===== config.mk =====
export PLATFORM = asap7
export DESIGN_NAME = step_sequencer
export DESIGN_NICKNAME = d
export VERILOG_FILES = /design/src/rtl/step_sequencer.sv
export SDC_FILE = /design/constraint.sdc
export NUM_CORES = 1
export LEC_CHECK = 0
export BUFFER_PORTS_ARGS = -buffer_cell BUFx2_ASAP7_75t_R
export CAP_MARGIN = 20
export CORE_UTILIZATION = 41
export CORNER = BC
export CTS_CLUSTER_DIAMETER = 15
export CTS_CLUSTER_SIZE = 30
export DETAILED_ROUTE_END_ITERATION = 8
export HOLD_SLACK_MARGIN = 3.0
export PLACE_DENSITY = 0.6
export REMOVE_ABC_BUFFERS = 1
export SLEW_MARGIN = 20
export SYNTH_ARGS = -nofsm -noshare
export SYNTH_HDL_FRONTEND = slang
export SYNTH_SLANG_ARGS = --single-unit

===== constraint.sdc =====
# times in ps, capacitances in fF
create_clock -name clk -period 230 [get_ports clk]
set_clock_uncertainty 15 [all_clocks]
set_input_delay 11.5 -clock clk [delete_from_list [all_inputs] [get_ports clk]]
set_output_delay 11.5 -clock clk [all_outputs]
set_load 2 [all_outputs]

===== src/rtl/step_sequencer.sv =====
// Step sequencer: walks an address from 0 to LAST, holding each address for M clock cycles.
// Optionally loops back to 0 at the end of a pass; otherwise pulses done for one cycle.
module step_sequencer #(
    parameter int unsigned M    = 12_000_000,
    parameter int unsigned AW   = 4,
    parameter int unsigned LAST = 15
) (
    input  logic          clk,
    input  logic          rst,
    input  logic          start,
    input  logic          stop,
    input  logic          loop,
    output logic [AW-1:0] addr,
    output logic          step,
    output logic          busy,
    output logic          done
);

    localparam int unsigned    CW       = (M > 1) ? $clog2(M) : 1;
    localparam logic [CW-1:0]  CntMax   = CW'(M - 1);
    localparam logic [AW-1:0]  AddrLast = AW'(LAST);

    typedef enum logic [1:0] {
        StIdle,
        StRun,
        StDone
    } state_e;

    state_e        state_q, state_d;
    logic [CW-1:0] cnt_q, cnt_d;
    logic [AW-1:0] addr_q, addr_d;

    always_ff @(posedge clk or posedge rst) begin
        if (rst) begin
            state_q <= StIdle;
            cnt_q   <= '0;
            addr_q  <= '0;
        end else begin
            state_q <= state_d;
            cnt_q   <= cnt_d;
            addr_q  <= addr_d;
        end
    end

    always_comb begin
        state_d = state_q;
        cnt_d   = '0;
        addr_d  = addr_q;
        unique case (state_q)
            StIdle: begin
                addr_d = '0;
                if (start && !stop) begin
                    state_d = StRun;
                end
            end
            StRun: begin
                // stop outranks every end-of-pass decision
                if (stop) begin
                    state_d = StIdle;
                    addr_d  = '0;
                end else if (cnt_q == CntMax) begin
                    if (addr_q < AddrLast) begin
                        addr_d = addr_q + AW'(1);
                    end else if (loop) begin
                        addr_d = '0;
                    end else begin
                        state_d = StDone;
                    end
                end else begin
                    cnt_d = cnt_q + CW'(1);
                end
            end
            StDone: begin
                state_d = StIdle;
                addr_d  = '0;
            end
            default: begin
                state_d = StIdle;
                addr_d  = '0;
            end
        endcase
    end

    always_comb begin
        addr = addr_q;
        busy = (state_q == StRun);
        done = (state_q == StDone);
        step = (state_q == StRun) && (cnt_q == '0);
    end

endmodule


==> flow_summary.yaml, run 1 <==
synthesis:
  netlist_area_um2: 25.3
  ys_ff_latch: 30
  synth_most_common_cell: "DFFASRHQNx1"
  synth_top_area_share_pct: 45.0
  synth.area.top_cells: "DFFASRHQNx1, AND3x1, OAI21x1"
  synth_ff_type: "DFFASRHQNx1"
  seq_area_frac_synth_pct: 45.0
  yosysTopAreaCell: "DFFASRHQNx1"
  syn-mean-instance-area_um2: 0.154
  synth_cell_type_count: 32
  syn_inst: 164
  synth_warnings: 1
  async_flop_share_pct: 100
  synth_common_cells: "DFFASRHQNx1, INVx1, AND3x1"
routing:
  route.m3.wl_um: 261
  via_per_inst: 6.50
  drt-pass1-iter-count: 3
  wl_m4_um: 43
  wl_m2_um: 199
  wl_per_cell_um: 1.69
  wirelength_um: 515
  detail-route-antenna-nets: 0
  drcViolationCount: 0
  drtIter0Drc: 39
  num_vias: 1977
floorplan:
  design.die.area_um2: 97.1
  design.core.area_um2: 58.8
  rows: 28
  fp.dieW_um: 9.85
  die_h_um: 9.85
  initial_core_util_pct: 43.0
  ios: 12
critical_path:
  required_ps: 248
  reg2reg_to: "cnt_q[1]"
  reg2reg_setup_slack_ps: 6
  timing.rr.start: "cnt_q[2]"
  endpoint: "cnt_q[1]"
  worstSetupStartpointType: "flip-flop"
  crit_path_max_incr_delay_ps: 52
  crit_cells: 5
  cp-end-kind: "flip-flop"
  path_delay_family: "simple AND/OR/NAND/NOR gates"
  critPathSlowestCell: "OR5x1"
  crit_path_cell_trace: "OR5x1 -> OR3x2 -> OA21x2 -> BUFx3 -> AND2x2"
  cp_max_fo: 14
  critPathBufInv: 1
  path_class: "flip-flop to flip-flop"
  reg2regPathDepth: 5
  critPathArrivalTime_ps: 242
  startpoint: "cnt_q[2]"
job:
  maxCapViolCount: 0
grt:
  grt_pass1_wl_um: 824
  overflow: 0
  grt_max_degree: 18
  track_usage_pct: 6.58
  grt_pass1_vias: 1815
worst_hold_path:
  hold_path.class: "primary input to flip-flop"
clock_network:
  insertion_delay_ps: 36
  clk_pin_slew_ps: 20
  clockBufferDepth: 2
  cts_tree: "built"
  cts_buffers: 5
  h-tree-depth: 2
  cts_root_buffer: "BUFx2"
  cts_sinks: 30
placement:
  numPortBuffers: 11
  gp_congestion: 0.584
  place_inst: 279
  place_hpwl_um: 387
timing:
  post-route-period-util_pct: 97.4
  period_needed_ps: 224
  rsz0062_at_grt: "false"
  slew_headroom_pct: 85.9
  worstMarginPinSlew_ps: 45.1
  maxSlewViolCount: 0
  clock.fmax_mhz: 4460
  setup_violations: 0
  hold_viol: 0
power:
  p_total_w: 0.000240
  p_leak_nw: 17.7
  p_per_area_nw_per_um2: 7350
  irDropWorstVdd_v: 0.00228
cells_and_area:
  fin_nets: 253
  drive_gt1_share_pct: 38.7
  n_antenna_cell: 0
  layout.cells.non_filler: 304
  area_growth_pct: 29.0
  fillers: 316
  post-route-util_pct: 55.5
status:
  status: "completed"
[stage by stage]
stage	hold WS [ps]	setup TNS, ps	cell area (µm²)	setup slack [ps]
floorplan	20.2	-33.8	26.0	-8.26
global placement	17.5	0	30.5	14.7
global route	5.03	0	32.6	0.978
CTS	4.15	0	32.1	0.00729
detailed placement	17.6	0	30.5	12.5
finish	4.93	0	32.6	6.02
[flip-flops by register name, indices dropped and copies added (netlist names)]
name,count
cnt_q,24
addr,4
state_q,2
[worst min-delay path, cell delays in order]
cell	delay [ps]
BUFx2	10
INVx1	5
AND3x1	14
BUFx3	16
AND4x1	12
[power breakdown]
group	switching, W	total [W]	internal (W)
Combinational	0.0000174	0.0000289	0.0000115
Clock	0.0000618	0.000102	0.0000403
Sequential	0.000000648	0.000109	0.000108
Total	0.0000798	0.000240	0.000160
[how the worst min path moves through the flow]
stage	start	end	slack [ps]	depth (start not counted)
final	stop	state_q[1]	5	5
after global routing	stop	state_q[1]	5	5
after CTS	stop	state_q[1]	4	5
after detailed placement	rst	cnt_q[6]	18	2
after global placement	rst	cnt_q[6]	18	2
after floorplan	start	state_q[0]	20	2
[layer usage]
metal	track usage (%)	part of all wire, %
M6	0	0
M3	13.1	51
M5	1.65	1.9
M7	0	0
M4	1.75	8.3
M2	15.5	39
[cell usage in the layout, fill, tap and decap left out, types with 4 or more instances in the layout]
cell type     n
AND3x1       14
DFFASRHQNx1  30
OAI21x1       8
AND2x2        9
NOR3x1        4
BUFx3        35
TIEHIx1      30
BUFx2        25
AND4x1        7
OR3x1         7
NAND2x1       6
AND5x1        6
OA21x2        4
OR5x1         6
OA211x2       7
INVx1        17
OR4x1         9
[cells by family (layout without fill, tap and decap cells)]
| group | after synthesis | in the layout | synth area share (%) |
|---|---|---|---|
| other | 1 | 30 | 0.173 |
| AO/OA/AOI/OAI | 29 | 29 | 16.1 |
| buffers and inverters | 22 | 77 | 5.19 |
| AND/OR/NAND/NOR | 78 | 78 | 31.1 |
| XOR/XNOR | 4 | 4 | 2.54 |
| flip-flops | 30 | 30 | 45.0 |
[area by class of cell]
class / instances / area [µm²] / share of cell area [%]
multi-input cells: 111 / 12.7 / 38.9
inverters: 17 / 0.744 / 2.28
tie cells: 30 / 1.31 / 4.02
clock buffers: 7 / 0.510 / 1.56
flip-flops and latches: 30 / 11.4 / 34.9
well taps: 56 / 1.63 / 5.00
repair buffers: 53 / 4.37 / 13.4
[timing repair]
action | CTS | global route
gates resized for setup | 0 | 3
hold buffers | 8 | 0
endpoints found under the setup margin | 1 | 1
cloned | 0 | 0
setup buffers | 6 | 4
pin swaps | 1 | 3
hold endpoints to repair | 15 | 0
(Power assumes the default switching activity.)
==> run 2, diff against run 1 <==
--- a/config.mk
+++ b/config.mk
@@ -7,13 +7,15 @@
 export LEC_CHECK = 0
 export BUFFER_PORTS_ARGS = -buffer_cell BUFx2_ASAP7_75t_R
 export CAP_MARGIN = 20
-export CORE_UTILIZATION = 41
+export CELL_PAD_IN_SITES_DETAIL_PLACEMENT = 1
+export CELL_PAD_IN_SITES_GLOBAL_PLACEMENT = 2
+export CORE_UTILIZATION = 38
 export CORNER = BC
 export CTS_CLUSTER_DIAMETER = 15
 export CTS_CLUSTER_SIZE = 30
 export DETAILED_ROUTE_END_ITERATION = 8
 export HOLD_SLACK_MARGIN = 3.0
-export PLACE_DENSITY = 0.6
+export PLACE_DENSITY = 0.75
 export REMOVE_ABC_BUFFERS = 1
 export SLEW_MARGIN = 20
 export SYNTH_ARGS = -nofsm -noshare
==> run 2 against run 1 <==
Net effect: register-to-register slack is essentially flat; sequential cell count is the same; largest power group is now the clock network; worst setup slack lost 1.1 ps.
==> flow_summary.yaml, run 2 (synthesized netlist as in run 1, its figures left out) <==
status:
  status: "completed"
floorplan:
  ios: 12
  design.core.area_um2: 63.4
  rows: 29
  initial_core_util_pct: 39.9
  design.die.area_um2: 103
  fp.dieW_um: 10.2
  die_h_um: 10.2
placement:
  numPortBuffers: 11
  placed_area_um2: 30.6
  place_hpwl_um: 413
  gp_congestion: 0.602
clock_network:
  cts_root_buffer: "BUFx2"
  cts_buffers: 5
  clockBufferDepth: 2
  insertion_delay_ps: 38
  h-tree-depth: 2
  cts_sinks: 30
  clk_pin_slew_ps: 24
  cts_tree: "built"
cells_and_area:
  fin_nets: 253
  final_common_cell: "BUFx3"
  largest_reg_flops: 24
  mostFrequentLayoutCells: "BUFx3, DFFASRHQNx1, TIEHIx1"
  design_area_um2: 33.1
  n_antenna_cell: 0
  top_register: "cnt_q"
  post-route-util_pct: 52.3
  drive_gt1_share_pct: 39.0
  area_growth_pct: 31.0
power:
  p_total_w: 0.000301
  power_frac_seq_pct: 36.0
  irDropWorstVdd_v: 0.00297
  pwr-share-comb_pct: 9.6
  clkPwrFrac_pct: 54.4
  p_per_area_nw_per_um2: 9090
  swShare_pct: 30.6
  p_leak_nw: 18.2
  p_int_w: 0.000209
  switching_power_w: 0.0000921
critical_path:
  path_class: "flip-flop to flip-flop"
  critPathSlowestCell: "DFFASRHQNx1"
  crit_path_max_incr_delay_ps: 53
  cp-end-kind: "flip-flop"
  timing.rr.start: "cnt_q[3]"
  critPathBufInv: 2
  crit_path_cell_trace: "OR5x1 -> BUFx3 -> NOR3x1 -> BUFx3 -> XNOR2x2 -> AND2x2"
  cp_max_fo: 6
  cp_common_cell: "BUFx3"
  worstSetupStartpointType: "flip-flop"
  startpoint: "cnt_q[3]"
  required_ps: 240
  critPathArrivalTime_ps: 235
  path_delay_family: "simple AND/OR/NAND/NOR gates"
timing:
  period_needed_ps: 225
  slew_headroom_pct: 78.2
  tns_ps: 0
  hold_viol: 0
  worstMarginPinSlew_ps: 69.7
  clock.fmax_mhz: 4440
  setup_violations: 0
  post-route-period-util_pct: 97.9
  maxSlewViolCount: 0
  holdWs_ps: 3.33
routing:
  via_per_inst: 6.33
  wirelength_um: 551
  drtIter0Drc: 16
  drt-pass1-iter-count: 3
  drcViolationCount: 0
  num_vias: 1942
  wl_per_cell_um: 1.79
  detail-route-antenna-nets: 0
job:
  maxCapViolCount: 0
worst_hold_path:
  hold_path.class: "primary input to async pin"
grt:
  grt_max_degree: 31
  grt_pass1_vias: 1898
  overflow: 0
  grt_pass1_wl_um: 909
  track_usage_pct: 7.07
-- run 2: cell count changes in the layout (fill, tap and decap cells not counted), sizes merged --
cell	before	now
INV	17	18
-- run 2: path summary, 6_finish.rpt --
kind / end / slack, ps / depth (start not counted)
hold / removal: cnt_q[2] / 3 / 5
min in group clk: addr[0] / 14 / 6
setup reg to reg: cnt_q[13] / 5 / 6
setup / recovery: cnt_q[13] / 5 / 6
max in group asynchronous: cnt_q[14] / 175 / 5
hold reg to reg: cnt_q[12] / 37 / 2
-- run 2: final cells by class --
| type | count | area [µm²] |
|---|---|---|
| fill | 448 | 30.3 |
| inverter | 17 | 0.744 |
| multi-input combinational | 111 | 12.7 |
| clock inverter | 1 | 0.0729 |
| tie | 30 | 1.31 |
| sequential | 30 | 11.4 |
| timing repair buffer | 53 | 4.43 |
| clock buffer | 7 | 0.831 |
| tap | 58 | 1.69 |
-- run 2: worst register-to-register path, stage by stage (launching register included) --
cell	delay, ps
DFFASRHQNx1	53
OR5x1	49
BUFx3	22
NOR3x1	16
BUFx3	22
XNOR2x2	22
AND2x2	14
-- run 2: repair_timing --
action | CTS | global route
setup endpoints to repair | 1 | 1
gates resized for setup | 2 | 1
setup buffers | 10 | 3
endpoints found under the hold margin | 33 | 0
hold buffers | 8 | 0
pin swaps | 1 | 5
-- run 2: layer usage --
metal	routed length (µm)	share of wire [%]	vias to the layer above	track usage (%)
M6	0	0	0	0
M4	35	6.4	13	1.69
M2	216	39	1107	15.8
M1	-	-	750	-
M5	13	2.4	0	2.10
M3	286	52	72	14.7
M7	0	0	-	0
-- run 2: stage by stage --
stage | instances | setup slack (ps)
2_1_floorplan | 188 | -8.26
3_3_place_gp | 281 | 14.7
3_5_place_dp | 281 | 11.4
4_1_cts | 306 | 0.479
5_1_grt | 307 | -0.362
6_report | 307 | 4.88
-- run 2: power by group through the flow --
stage	clock network [W]	logic, W	registers, W
6_report	0.000164	0.0000290	0.000108
5_1_grt	0.000173	0.0000307	0.000108
4_1_cts	0.000166	0.0000290	0.000108
3_5_place_dp	0	0.0000255	0.000112
3_3_place_gp	0	0.0000253	0.000112
2_1_floorplan	0	0.0000172	0.000113
==> run 3, diff against run 2 <==
--- a/config.mk
+++ b/config.mk
@@ -9,6 +9,7 @@
 export CAP_MARGIN = 20
 export CELL_PAD_IN_SITES_DETAIL_PLACEMENT = 1
 export CELL_PAD_IN_SITES_GLOBAL_PLACEMENT = 2
+export CORE_ASPECT_RATIO = 2
 export CORE_UTILIZATION = 38
 export CORNER = BC
 export CTS_CLUSTER_DIAMETER = 15
@@ -17,7 +18,6 @@
 export HOLD_SLACK_MARGIN = 3.0
 export PLACE_DENSITY = 0.75
 export REMOVE_ABC_BUFFERS = 1
-export SLEW_MARGIN = 20
 export SYNTH_ARGS = -nofsm -noshare
 export SYNTH_HDL_FRONTEND = slang
 export SYNTH_SLANG_ARGS = --single-unit
==> constraint.sdc (replaced) <==
# times in ps, capacitances in fF
create_clock -name clk -period 230 [get_ports clk]
set_clock_uncertainty 15 [all_clocks]
set_input_delay 23 -clock clk [delete_from_list [all_inputs] [get_ports clk]]
set_output_delay 23 -clock clk [all_outputs]
set_load 2 [all_outputs]
==> run 3 against run 2 <==
Net effect: the run now ends with negative setup slack unresolved; critical path type is now flip-flop to output port; hold slack got worse by 1.0 ps; via count down 0.98%; critical endpoint is now step; worst setup slack lost 18 ps; routed wire length up 10%; non-clock buffer count shrank 11; sequential share of layout area is 0.20 points higher; largest cell class unchanged; utilization down 1.5 points.
==> flow_summary.yaml, run 3 (synthesized netlist as in run 1, its figures left out) <==
timing:
  maxSlewViolCount: 0
  fin_ws_ps: -12.8
  worstMarginPinSlew_ps: 70.5
  hold_viol: 0
  post-route-period-util_pct: 106
  period_needed_ps: 243
  tns_ps: -12.8
  setup_violations: 1
  rsz0062_at_grt: "true"
  slew_headroom_pct: 78.0
  clock.fmax_mhz: 4120
cells_and_area:
  area_growth_pct: 30.3
  design_area_um2: 33.0
  fin_nets: 242
  fillers: 464
  drive_gt1_share_pct: 35.7
  top_register: "cnt_q"
  n_antenna_cell: 0
  post-route-util_pct: 50.8
  largest_reg_flops: 24
  mostFrequentLayoutCells: "DFFASRHQNx1, TIEHIx1, BUFx3"
clock_network:
  cts_root_buffer: "BUFx4"
  h-tree-depth: 2
  clk_pin_slew_ps: 16
  insertion_delay_ps: 41
  cts_buffers: 5
  cts_sinks: 30
  clockBufferDepth: 2
  cts_tree: "built"
routing:
  drtIter0Drc: 42
  wl_per_cell_um: 1.89
  wirelength_um: 608
  detail-route-antenna-nets: 0
  via_per_inst: 5.97
  drcViolationCount: 0
  num_vias: 1923
  drt-pass1-iter-count: 2
power:
  irDropWorstVdd_v: 0.00582
  p_per_area_nw_per_um2: 9430
  p_leak_nw: 17.1
critical_path:
  critPathArrivalTime_ps: 205
  critPathSlowestCell: "DFFASRHQNx1"
  path_class: "flip-flop to output port"
  cp_max_fo: 4
  worstSetupStartpointType: "flip-flop"
  reg2reg_setup_slack_ps: 7
  required_ps: 192
  crit_path_cell_trace: "BUFx3 -> AND4x1 -> AND5x1 -> AND5x1 -> BUFx3"
  cp-end-kind: "output port"
  crit_path_max_incr_delay_ps: 46
floorplan:
  design.die.area_um2: 105
  rows: 42
  die_h_um: 13.5
  ios: 12
  initial_core_util_pct: 39.0
  fp.dieW_um: 7.77
  design.core.area_um2: 64.9
placement:
  numPortBuffers: 11
  gp_congestion: 0.514
  place_hpwl_um: 469
  placed_area_um2: 31.3
job:
  maxCapViolCount: 0
grt:
  top_usage_layer: "M3"
  grt_max_degree: 31
  use_m4_pct: 1.70
  grt_pass1_vias: 1981
  use_m2_pct: 12.2
  overflow: 0
  track_usage_pct: 7.66
  grt_pass1_wl_um: 969
  use_m3_pct: 19.8
status:
  status: "finished with violations"
  failed_checks: "negative setup slack"
worst_hold_path:
  hold_path.class: "primary input to async pin"
## run 3: changes by cell type in the layout (fill, tap and decap cells not counted), sizes merged
| cell | before | now |
|---|---|---|
| BUF | 60 | 49 |
## run 3: cell type report
type / instances / area [µm²] / share of cell area [%]
tie: 30 / 1.31 / 3.98
tap: 84 / 2.45 / 7.43
inverter: 17 / 0.744 / 2.26
sequential: 30 / 11.4 / 34.5
timing repair buffer: 42 / 3.50 / 10.6
clock inverter: 1 / 0.0875 / 0.265
clock buffer: 7 / 0.919 / 2.79
multi-input combinational: 111 / 12.6 / 38.1
## run 3: through the flow
stage / hold WS, ps / total power [W] / std cells / setup WS [ps]
floorplan: 31.7 / 0.000130 / 188 / -8.26
global placement: 34.2 / 0.000137 / 306 / 14.1
detailed placement: 34.3 / 0.000137 / 306 / 11.0
CTS: 3.02 / 0.000314 / 321 / -15.0
global route: 3.11 / 0.000322 / 322 / -16.6
finish: 2.33 / 0.000311 / 322 / -12.8
## run 3: path summary, 6_finish.rpt
check	start	end	cells past startpoint
setup reg to reg	cnt_q[4]	cnt_q[11]	4
min in group clk	stop	state_q[0]	4
hold / removal	rst	cnt_q[2]	4
setup / recovery	cnt_q[21]	step	5
max in group asynchronous	rst	cnt_q[23]	4
hold reg to reg	cnt_q[18]	cnt_q[18]	1
## run 3: layer usage
| layer | vias to the layer above | routed length (µm) | share of wire, % |
|---|---|---|---|
| M5 | 0 | 16 | 2.6 |
| M2 | 1131 | 179 | 29 |
| M7 | - | 0 | 0 |
| M3 | 51 | 391 | 64 |
| M6 | 0 | 0 | 0 |
| M1 | 728 | - | - |
| M4 | 13 | 20 | 3.3 |
## run 3: repair_timing
item,4_1_cts,5_1_grt
hold endpoints to repair,31,0
resized for setup,1,0
hold buffers,2,0
endpoints found under the setup margin,1,1
pin swaps,3,1
setup buffers,5,1
## run 3: critical path, delay by kind of cell (launching register included)
family        cells  cell delay, ps
buf+inv           2              33
simple gates      3              84
flops             1              46
## run 3: report_power, final
group          internal (W)  total (W)  switching [W]
logic            0.00000928  0.0000265      0.0000172
clock network      0.000103   0.000175      0.0000720
registers          0.000109   0.000109    0.000000550
total              0.000221   0.000311      0.0000897
